[src/rtl/load_store_unit.sv]
// load_store_unit: memory-access stage between execute and writeback.
// Runs one load or store per instruction on a req/ready data-memory port,
// builds byte enables and lane-replicated store data, and aligns and extends
// load data. The core is held through the stall output while an access is
// outstanding.
//
// Ports:
//   clk, rst       clock, synchronous active-high reset
//   addr           byte address from the execute ALU
//   store_data     store operand (r_out2)
//   mem_read       load requested
//   mem_write      store requested (wins if both are set)
//   addr_mode      [1:0] 00 byte / 01 half / 10 word, [2] zero-extend loads
//   read_data      registered, aligned and extended load result
//   stall          core must hold state this cycle
//   misaligned     one-cycle pulse on a rejected misaligned access
//   bus_error      one-cycle pulse when memory never answers
//   mem_req        request to data memory
//   mem_we         write strobe, valid with mem_req
//   mem_addr       word-aligned address
//   mem_wdata      lane-replicated store data
//   mem_be         byte enables
//   mem_ready      memory accepts/completes the current request
//   mem_rdata      full read word, valid with mem_ready
module load_store_unit #(
  parameter int unsigned DATA_WIDTH = 32,
  parameter int unsigned TIMEOUT    = 16
) (
  input  logic                  clk,
  input  logic                  rst,
  input  logic [DATA_WIDTH-1:0] addr,
  input  logic [DATA_WIDTH-1:0] store_data,
  input  logic                  mem_read,
  input  logic                  mem_write,
  input  logic [2:0]            addr_mode,
  output logic [DATA_WIDTH-1:0] read_data,
  output logic                  stall,
  output logic                  misaligned,
  output logic                  bus_error,
  output logic                  mem_req,
  output logic                  mem_we,
  output logic [DATA_WIDTH-1:0] mem_addr,
  output logic [DATA_WIDTH-1:0] mem_wdata,
  output logic [3:0]            mem_be,
  input  logic                  mem_ready,
  input  logic [DATA_WIDTH-1:0] mem_rdata
);

  typedef enum logic [1:0] {
    IDLE = 2'd0,
    REQ  = 2'd1,
    DONE = 2'd2
  } state_t;

  localparam logic [7:0] LP_CNT_LAST = 8'(TIMEOUT - 1);

  state_t                r_state;
  state_t                w_state_nxt;
  logic [7:0]            r_cnt;
  logic [1:0]            r_off;
  logic [2:0]            r_mode;
  logic                  r_is_load;
  logic [DATA_WIDTH-1:0] r_read_data;
  logic                  r_we;
  logic [DATA_WIDTH-1:0] r_addr;
  logic [DATA_WIDTH-1:0] r_wdata;
  logic [3:0]            r_be;
  logic                  r_misaligned;
  logic                  r_bus_error;

  logic                  w_active;
  logic                  w_mis;
  logic [3:0]            w_be;
  logic [DATA_WIDTH-1:0] w_wdata;
  logic [7:0]            w_byte;
  logic [15:0]           w_half;
  logic [DATA_WIDTH-1:0] w_load;
  logic                  w_timeout;

  assign w_active  = mem_read | mem_write;
  assign w_timeout = (r_cnt == LP_CNT_LAST);

  always_comb begin
    w_mis = 1'b0;
    case (addr_mode[1:0])
      2'b01:   w_mis = addr[0];
      2'b10:   w_mis = (addr[1:0] != 2'b00);
      2'b11:   w_mis = 1'b1;
      default: w_mis = 1'b0;
    endcase
  end

  // Store lanes; loads always fetch the full word.
  always_comb begin
    w_be    = 4'b1111;
    w_wdata = store_data;
    if (mem_write) begin
      case (addr_mode[1:0])
        2'b00: begin
          w_be    = 4'b0001 << addr[1:0];
          w_wdata = {4{store_data[7:0]}};
        end
        2'b01: begin
          w_be    = addr[1] ? 4'b1100 : 4'b0011;
          w_wdata = {2{store_data[15:0]}};
        end
        default: begin
          w_be    = 4'b1111;
          w_wdata = store_data;
        end
      endcase
    end
  end

  // Load alignment uses the offset and mode captured when the request started.
  always_comb begin
    w_byte = mem_rdata[{r_off, 3'b000} +: 8];
    w_half = mem_rdata[{r_off[1], 4'b0000} +: 16];
    case (r_mode[1:0])
      2'b00:   w_load = {{24{~r_mode[2] & w_byte[7]}}, w_byte};
      2'b01:   w_load = {{16{~r_mode[2] & w_half[15]}}, w_half};
      default: w_load = mem_rdata;
    endcase
  end

  always_comb begin
    w_state_nxt = r_state;
    stall       = 1'b0;
    case (r_state)
      IDLE: begin
        if (w_active && !w_mis) begin
          stall       = 1'b1;
          w_state_nxt = REQ;
        end
      end
      REQ: begin
        stall = 1'b1;
        if (mem_ready || w_timeout) begin
          w_state_nxt = DONE;
        end
      end
      DONE:    w_state_nxt = IDLE;
      default: w_state_nxt = IDLE;
    endcase
  end

  always_ff @(posedge clk) begin
    if (rst) begin
      r_state      <= IDLE;
      r_cnt        <= '0;
      r_off        <= '0;
      r_mode       <= '0;
      r_is_load    <= 1'b0;
      r_read_data  <= '0;
      r_we         <= 1'b0;
      r_addr       <= '0;
      r_wdata      <= '0;
      r_be         <= '0;
      r_misaligned <= 1'b0;
      r_bus_error  <= 1'b0;
    end else begin
      r_state      <= w_state_nxt;
      r_misaligned <= 1'b0;
      r_bus_error  <= 1'b0;
      case (r_state)
        IDLE: begin
          if (w_active) begin
            if (w_mis) begin
              r_misaligned <= 1'b1;
              r_read_data  <= '0;
            end else begin
              r_addr    <= {addr[DATA_WIDTH-1:2], 2'b00};
              r_we      <= mem_write;
              r_is_load <= ~mem_write;
              r_be      <= w_be;
              r_wdata   <= w_wdata;
              r_off     <= addr[1:0];
              r_mode    <= addr_mode;
              r_cnt     <= '0;
            end
          end
        end
        REQ: begin
          if (mem_ready) begin
            if (r_is_load) begin
              r_read_data <= w_load;
            end
          end else if (w_timeout) begin
            r_bus_error <= 1'b1;
            r_read_data <= '0;
          end else begin
            r_cnt <= r_cnt + 8'd1;
          end
        end
        default: ;
      endcase
    end
  end

  assign mem_req    = (r_state == REQ);
  assign mem_we     = r_we;
  assign mem_addr   = r_addr;
  assign mem_wdata  = r_wdata;
  assign mem_be     = r_be;
  assign read_data  = r_read_data;
  assign misaligned = r_misaligned;
  assign bus_error  = r_bus_error;

endmodule
[config.mk]
export PLATFORM = ihp-sg13g2
export DESIGN_NAME = load_store_unit
export DESIGN_NICKNAME = d
export VERILOG_FILES = /design/src/rtl/load_store_unit.sv
export SDC_FILE = /design/constraint.sdc
export NUM_CORES = 1
export LEC_CHECK = 0
export BUFFER_PORTS_ARGS = -buffer_cell sg13g2_buf_2
export CAP_MARGIN = 15
export CORE_MARGIN = 25
export CORE_UTILIZATION = 53
export CTS_CLUSTER_DIAMETER = 30
export DETAILED_ROUTE_END_ITERATION = 16
export GPL_TIMING_DRIVEN = 1
export PLACE_DENSITY = 0.83
export SETUP_SLACK_MARGIN = 0.2
export SYNTH_ARGS = -nofsm -noshare
export SYNTH_HDL_FRONTEND = slang
export SYNTH_SLANG_ARGS = --single-unit
[constraint.sdc]
create_clock -name clk -period 1.7 [get_ports clk]
set_input_delay 0.34 -clock clk [delete_from_list [all_inputs] [get_ports clk]]
set_output_delay 0.34 -clock clk [all_outputs]
set_load 0.02 [all_outputs]
==> impl_results.md, run 1 <==
- Pwr dens: ~560 mW/mm^2
- Number of core rows: 38
- Worst Slack Setup Final: around 280 ps
- Max-slew violations: 0
- NetSw: ~1600 uW
- Die height: about 200 um
- All-layer global routing usage: 9.687%
- Routed length per placed instance: 26.25 um
- Internal: ~7100 uW
- First-pass GRT wire length: about 43 mm
- DIE AREA: approximately 0.038 mm^2
- CP Launch Type: flop
- Hold crit path type: input port to flop
- Sequential share of power: a little under half
- Clock Tree Buf Depth: 3
- Synth Flop Type: dfrbpq_1
- Clock tree from TritonCTS: built
- Mapped Cells: just under 700
- Worst hold slack: between 100 and 150 ps
- Vias in the first global route: roughly 6.1k
- Final Hold Fails: 0
- CP Capture Type: primary output
- Tap Count: 0
- Largest net degree at the start of global routing: 17
- Sum Neg Setup Slack: 0 ps
- Post-DP HPWL: 22.39 mm
- Antenna violations before repair: 0
- Area of the multi-input gates: between 0.004 and 0.005 mm^2
- Status: finished, violations left
- Layout Cells excl Fill: between 1k and 1.5k
- Worst Path Required: around 1400 ps
- Post-route ant nets: 0
- Placed insts: slightly above 1k
- Synthesis-stage register bit count: between 100 and 150
- Failing checks: fanout limit
- Place WS: 110.1 ps
- Clock skew: between 9 and 10 ps
- Fmax: 0.7034 GHz
- LEAKAGE: 0.4492 uW
- Root Driver: buf_8
- Worst vdd ir: ~17,000 uV
- Seq/Total Area, Yosys: roughly half
- Area growth, synth to finish: 37.97%
- Final worst path period need: 1422 ps
- Finish-stage setup viols: 0
- Slew Limit Headroom: just over 80%
- Max-fanout violation count: 1
- Avg Vias per Cell: around 5.5
- Avg Cell Area, Syn: roughly 16 um^2
- Filler cells: 932
- Sw frac: between 10% and 20%
- Top-Level Pins: ~210
- DRC errors left: 0
- Routed Wire Length: approximately 28 mm
- RSZ-0062 raised after global routing: false
- Critical Setup Path Class: flop to primary output
- Yosys warnings: 1
- Die Width: 195.6 um
- Crit path DAT: between 1000 and 1500 ps
- Placer Congestion: 0.5517
- Tcrit/Tclk final: between 80 and 90%
- Clk pwr share: between 40% and 50%
- Port Buffer Count: around 200
- DRT iter0 DRCs: approximately 350
- Syn Std Cell Area: 0.01123 mm^2
- DRT Pass-1 Iters: 5
- Slew @ Worst Pin: 450.9 ps
- Num CTS Buffers: 49
- Power share of the combinational group: a little under a tenth
- Netlist cell types: 36
- Number of clock sinks: 117
- Crit path max fanout: 8
- Diode count: 0
- Register area: about 0.0057 mm^2
- Number of H-tree levels: 5
- Layout net count: roughly 1.2k
- Global route overflow: 0
- Share of post-route cells with drive strength above 1: 26.55%
- Worst skew pair latency: approximately 360 ps
- Worst-path clk slew: roughly 20 ps
- # Max-Cap Violations: 0
- Via count: about 5.9k
- Area of the core: around 0.021 mm^2
- Initial Util: between 50 and 60%
==> worst paths after layout <==
check	start	to	slack, ps	cells after the start
worst min-delay path	addr[29]	mem_addr[29]	150	3
worst min register to register	mem_addr[2]	mem_addr[2]	300	2
worst max register to register	r_state[0]	read_data[14]	290	8
worst max-delay path	r_state[0]	mem_req	280	4
==> worst max-delay path, cell delays in order, from the launching register on <==
cell	delay, ps
dfrbpq_1	290
nand2b_2	80
buf_1	130
inv_1	90
buf_2	130
==> flip-flops by register name, indices dropped and copies added, names as in the netlist <==
name	count
bus_error	1
r_mode	3
r_state	2
r_cnt	8
mem_addr	30
read_data	32
misaligned	1
mem_we	1
mem_wdata	32
mem_be	4
r_is_load	1
r_off	2
==> cells in the final DEF (no fill, tap or decap), drive strengths merged, types with 25 or more instances in the layout <==
cell,instances
buf,329
dfrbpq,117
o21ai,35
nand2,136
nand2b,25
nor2b,35
mux2,31
tiehi,117
a21oi,93
nor2,29
==> power groups by stage <==
stage | combinational (uW) | clock [uW] | sequential, uW
floorplan | 450 | 0 | 4060
detailed placement | 812 | 0 | 4000
global route | 912 | 4080 | 3990
finish | 831 | 3910 | 3980
CTS | 821 | 3940 | 3980
global placement | 799 | 0 | 4000
==> cell usage after synthesis (7+ instances only) <==
library cell	number	area, um^2
buf_8	9	212.3
buf_1	22	159.7
a22oi_1	9	97.64
nand3_1	21	190.5
inv_1	9	48.99
or3_1	7	88.91
and2_1	12	108.9
nor3_1	18	163.3
a21o_1	17	215.9
nor2_1	27	196.0
nand2b_1	24	217.7
buf_2	24	217.7
nor2b_1	35	317.5
a21oi_1	91	825.6
mux2_1	31	562.5
dfrbpq_1	117	5732
nand2_1	134	972.5
o21ai_1	35	317.5
==> what timing repair did <==
item / CTS / global route
setup endpoints to repair: 10 / 23
gates resized for setup: 3 / 1
pin swaps: 1 / 1
setup buffers: 1 / 6
hold buffers: 0 / 0
==> cell type report <==
type | count | area share, %
Sequential cell | 117 | 36.99
Clock buffer | 49 | 9.708
Multi-Input combinational cell | 496 | 30.88
Inverter | 9 | 0.3162
Clock inverter | 11 | 0.3865
Tie cell | 119 | 5.574
Timing Repair Buffer | 280 | 16.14
==> cell families after synthesis <==
logic type | Yosys count | synth area share [%]
XOR/XNOR | 3 | 0.3878
flip-flops | 117 | 51.04
other | 2 | 0.1293
AO/OA/AOI/OAI | 159 | 13.88
AND/OR/NAND/NOR | 302 | 22.88
multiplexers | 32 | 5.348
buffers and inverters | 69 | 6.334
==> stage by stage <==
step	util [%]	instance area, um^2	power, uW
2_1_floorplan	-	12080	4513
3_3_place_gp	66.55	13860	4796
3_5_place_dp	66.55	13860	4816
4_1_cts	74.15	15440	8735
5_1_grt	74.41	15490	8981
6_report	74.41	15490	8724
==> routing by layer <==
metal | GRT usage [%] | routed length [um] | part of all wire, % | vias up
Metal2 | 25.54 | 15910 | 56 | 2711
Metal4 | 0.2965 | 891 | 3.1 | 2
Metal1 | - | - | - | 3068
Metal5 | 0 | 7 | 0.025 | -
Metal3 | 14.20 | 11560 | 41 | 155
(Power assumes the default switching activity.)
==> run 2: changes to the inputs <==
--- a/config.mk
+++ b/config.mk
@@ -5,14 +5,15 @@
 export SDC_FILE = /design/constraint.sdc
 export NUM_CORES = 1
 export LEC_CHECK = 0
+export ABC_AREA = 1
 export BUFFER_PORTS_ARGS = -buffer_cell sg13g2_buf_2
 export CAP_MARGIN = 15
 export CORE_MARGIN = 25
-export CORE_UTILIZATION = 53
+export CORE_UTILIZATION = 48
 export CTS_CLUSTER_DIAMETER = 30
 export DETAILED_ROUTE_END_ITERATION = 16
 export GPL_TIMING_DRIVEN = 1
-export PLACE_DENSITY = 0.83
+export PLACE_DENSITY = 0.79
 export SETUP_SLACK_MARGIN = 0.2
 export SYNTH_ARGS = -nofsm -noshare
 export SYNTH_HDL_FRONTEND = slang
==> constraint.sdc (replaced) <==
create_clock -name clk -period 1.3 [get_ports clk]
set_input_delay 0.26 -clock clk [delete_from_list [all_inputs] [get_ports clk]]
set_output_delay 0.26 -clock clk [all_outputs]
set_load 0.02 [all_outputs]
==> impl_results.md, run 2 <==
- Dominant cell type by area after synthesis: dfrbpq_1
- CTS Hold Bufs: 0 (unchanged)
- Commonest cells after routing, fill and taps aside: buf_2 (227), tiehi (117), dfrbpq_1 (112)
- Placed insts: 1,078 (+6.3%)
- Internal: 9632 uW (+36%)
- Synthesis-stage register bit count: 117 (unchanged)
- Sw frac: 21.08% (+2.2 points)
- Via count: 6,577 (+11%)
- Placed inst area: 0.01427 mm^2 (+3.0%)
- Sequential share of power: 43.5% (-2.1 points)
- Metal3 wire len: 14.48 mm (+25%)
- Avg Vias per Cell: 5.532 (+0.73%)
- Clk pwr share: 42.5% (-2.4 points)
- Synth Flop Type: dfrbpq_1
- Largest net degree at the start of global routing: 17 (unchanged)
- CP Launch Type: flop
- Routed length per placed instance: 28.13 um (+7.2%)
- Post-DP HPWL: 23.18 mm (+3.5%)
- Fmax: just under 0.7 GHz
- Power share of the combinational group: 14.0% (+4.5 points)
- CP Capture Type: flop
- Root Driver: buf_8
- Clock tree from TritonCTS: built
- Area growth, synth to finish: 52.31%
- Commonest non-fill, non-tap cell in the layout: buf_2
- Routed Wire Length: 33.44 mm (+18%)
- Tcrit/Tclk final: 113.6%
- Worst Slack Setup Final: -176.8 ps (-455.2 ps)
- Clock skew: 11.91 ps (+2.039 ps)
- Cell Chain, Critical Path: nand2b_2 > nor2b_2 > nor2b_2 > buf_8 > buf_1 > buf_8 > buf_1 > o21ai_1 > a21oi_1
- Routed length on Metal2: 17.09 mm (+7.4%)
- Slew @ Worst Pin: 341.2 ps (-109.7 ps)
- DRC errors left: 0 (unchanged)
- LEAKAGE: 0.4930 uW (+9.7%)
- Share of post-route cells with drive strength above 1: 35.49% (+8.9 points)
- Failing checks: fanout limit, setup timing
- Diode count: 0 (unchanged)
- DRT iter0 DRCs: 431 (+25%)
- # Max-Cap Violations: 0 (unchanged)
- Critical-path top delay cell: buf_1
- Die Width: 202.0 um (+3.3%)
- Clock Tree Buf Depth: 3 (unchanged)
- Hold crit path type: input port to flop
- Placer Congestion: 0.5764 (+4.5%)
- Finish-stage setup viols: 25 (+25)
- Worst skew pair latency: 370 ps (about the same)
- Worst-path clk slew: 20 ps (about the same)
- Place WS: -66.13 ps (-176.2 ps)
- NetSw: 2573 uW (+56%)
- Final instance area: 0.01688 mm^2 (+9.0%)
- Syn Std Cell Area: 0.01109 mm^2 (-1.3%)
- Avg Cell Area, Syn: 15.59 um^2 (-5.0%)
- RSZ-0062 raised after global routing: true
- First-pass GRT wire length: 46.18 mm (+8.3%)
- Number of core rows: 39 (+2.6%)
- Slowest stage delay, CP: 190 ps (-100 ps)
- Number of clock sinks: 117 (unchanged)
- Status: finished, violations left
- Seq/Total Area, Yosys: 51.71% (+0.66 points)
- DRT Pass-1 Iters: 4 (-1)
- Netlist cell types: 29 (-19%)
- Final Hold Fails: 0 (unchanged)
- Worst vdd ir: 9921 uV (-43%)
- Crit path DAT: 1700 ps (+620 ps)
- Tap Count: 0 (unchanged)
- Port Buffer Count: 206 (unchanged)
- Yosys warnings: 1 (unchanged)
- Layout net count: 1,283 (+9.1%)
- Initial Util: 49.74% (-4.2 points)
- DIE AREA: 0.04079 mm^2 (+6.7%)
- Synth top area cells: dfrbpq_1 (52%), a21oi_1 (9.3%), nand2_1 (7.2%)
- Most frequent cells after synthesis: dfrbpq_1 (117), a21oi_1 (114), nand2_1 (110)
- Layout Cells excl Fill: 1,189 (+10%)
- WL Metal4: 1.848 mm (+110%)
- Area of the core: 0.02229 mm^2 (+7.0%)
- Top cell type's share of synthesized area: 51.71% (+0.66 points)
- Number of H-tree levels: 5 (unchanged)
- Slew Limit Headroom: 86.39% (+4.4 points)
- Pwr Total: 12,210 uW (+40%)
- Top Metal Used: Metal5
- Top-Level Pins: 209 (unchanged)
- Num CTS Buffers: 49 (unchanged)
- Worst Path Required: 1520 ps (+160 ps)
- Filler cells: 945 (+1.4%)
- Post-route ant nets: 0 (unchanged)
- Top-count cell post-synth: dfrbpq_1
- Worst hold slack: 43.67 ps (-103.7 ps)
- Vias in the first global route: 6,426 (+5.0%)
- Crit path max fanout: 7 (-1)
- Antenna violations before repair: 0 (unchanged)
- Pwr dens: 722.9 mW/mm^2 (+28%)
- Max-fanout violation count: 1 (unchanged)
- All-layer global routing usage: 9.998% (+0.31 points)
- Final worst path period need: around 1500 ps
- Die height: 202.0 um (+3.3%)
- Critical Setup Path Class: flop to flop
- Mapped Cells: 711 (+3.9%)
- Max-slew violations: 0 (unchanged)
- Global route overflow: 0 (unchanged)
[run 2: cell types whose count changed in the layout (fill, tap and decap cells not counted), moves of 15 or more]
cell and delta:
buf_8 +18, nand2b_1 -18, a21oi_1 +16, buf_1 +35, a21o_1 -17, inv_1 +49, nor2b_1 -29, nand2_1 -34
nor3_1 -15, nand2_2 +45, a21oi_2 +36, o21ai_1 +38, mux2_1 -22
[run 2: cell families (layout without fill, tap and decap cells)]
group	Yosys count	count (layout)	synth area share (%)
AO/OA/AOI/OAI	238	238	21.32
AND/OR/NAND/NOR	226	226	17.28
buffers and inverters	119	480	8.086
flip-flops	117	117	51.71
multiplexers	9	9	1.473
other	2	119	0.1309
[run 2: area by class of cell]
type                            instances  area, um^2  share of cell area, %
Sequential cell                       117        5741                  34.00
Multi-Input combinational cell        473        4556                  26.98
Timing Repair Buffer                  355        3779                  22.38
Clock buffer                           50        1511                  8.951
Tie cell                              119       863.7                  5.115
Inverter                               64       373.8                  2.214
Clock inverter                         11       59.88                 0.3546
[run 2: path summary, 6_finish.rpt]
check	startpoint	endpoint	slack [ps]	cells after the start
worst max register to register	r_state[0]	mem_wdata[9]	-180	9
worst min-delay path	mem_ready	bus_error	40	2
worst max-delay path	r_state[0]	mem_wdata[9]	-180	9
worst min register to register	mem_wdata[4]	mem_wdata[4]	280	2
[run 2: power by group through the flow]
stage / sequential, uW / combinational [uW] / clock (uW)
2_1_floorplan: 5440 / 693 / 0
3_3_place_gp: 5330 / 1380 / 0
3_5_place_dp: 5340 / 1400 / 0
4_1_cts: 5300 / 1580 / 5180
5_1_grt: 5330 / 1850 / 5390
6_report: 5310 / 1710 / 5180
[run 2: stage by stage]
stage	util, %	TNS, ps
final	75.75	-1419
after CTS	74.11	-729.3
after global routing	75.75	-5674
after detailed placement	64.01	-1430
after global placement	64.01	0
after floorplan	-	0
[run 2: metal layers]
metal | up-vias | track usage, %
Metal1 | 3295 | -
Metal4 | 2 | 0.6036
Metal3 | 255 | 15.91
Metal5 | - | 0
Metal2 | 3025 | 24.43
[run 2: what timing repair did]
| action | 4_1_cts | 5_1_grt |
|---|---|---|
| setup buffers | 30 | 20 |
| pin swaps | 8 | 11 |
| resized for setup | 51 | 38 |
| setup endpoints to repair | 115 | 117 |
[run 2: worst max-delay path, delay by kind of cell, from the launching register on]
kind	cells	cell delay, ps
AND/OR/NAND/NOR	3	390
buffers and inverters	4	550
flip-flops	1	180
AO/OA/AOI/OAI	2	210
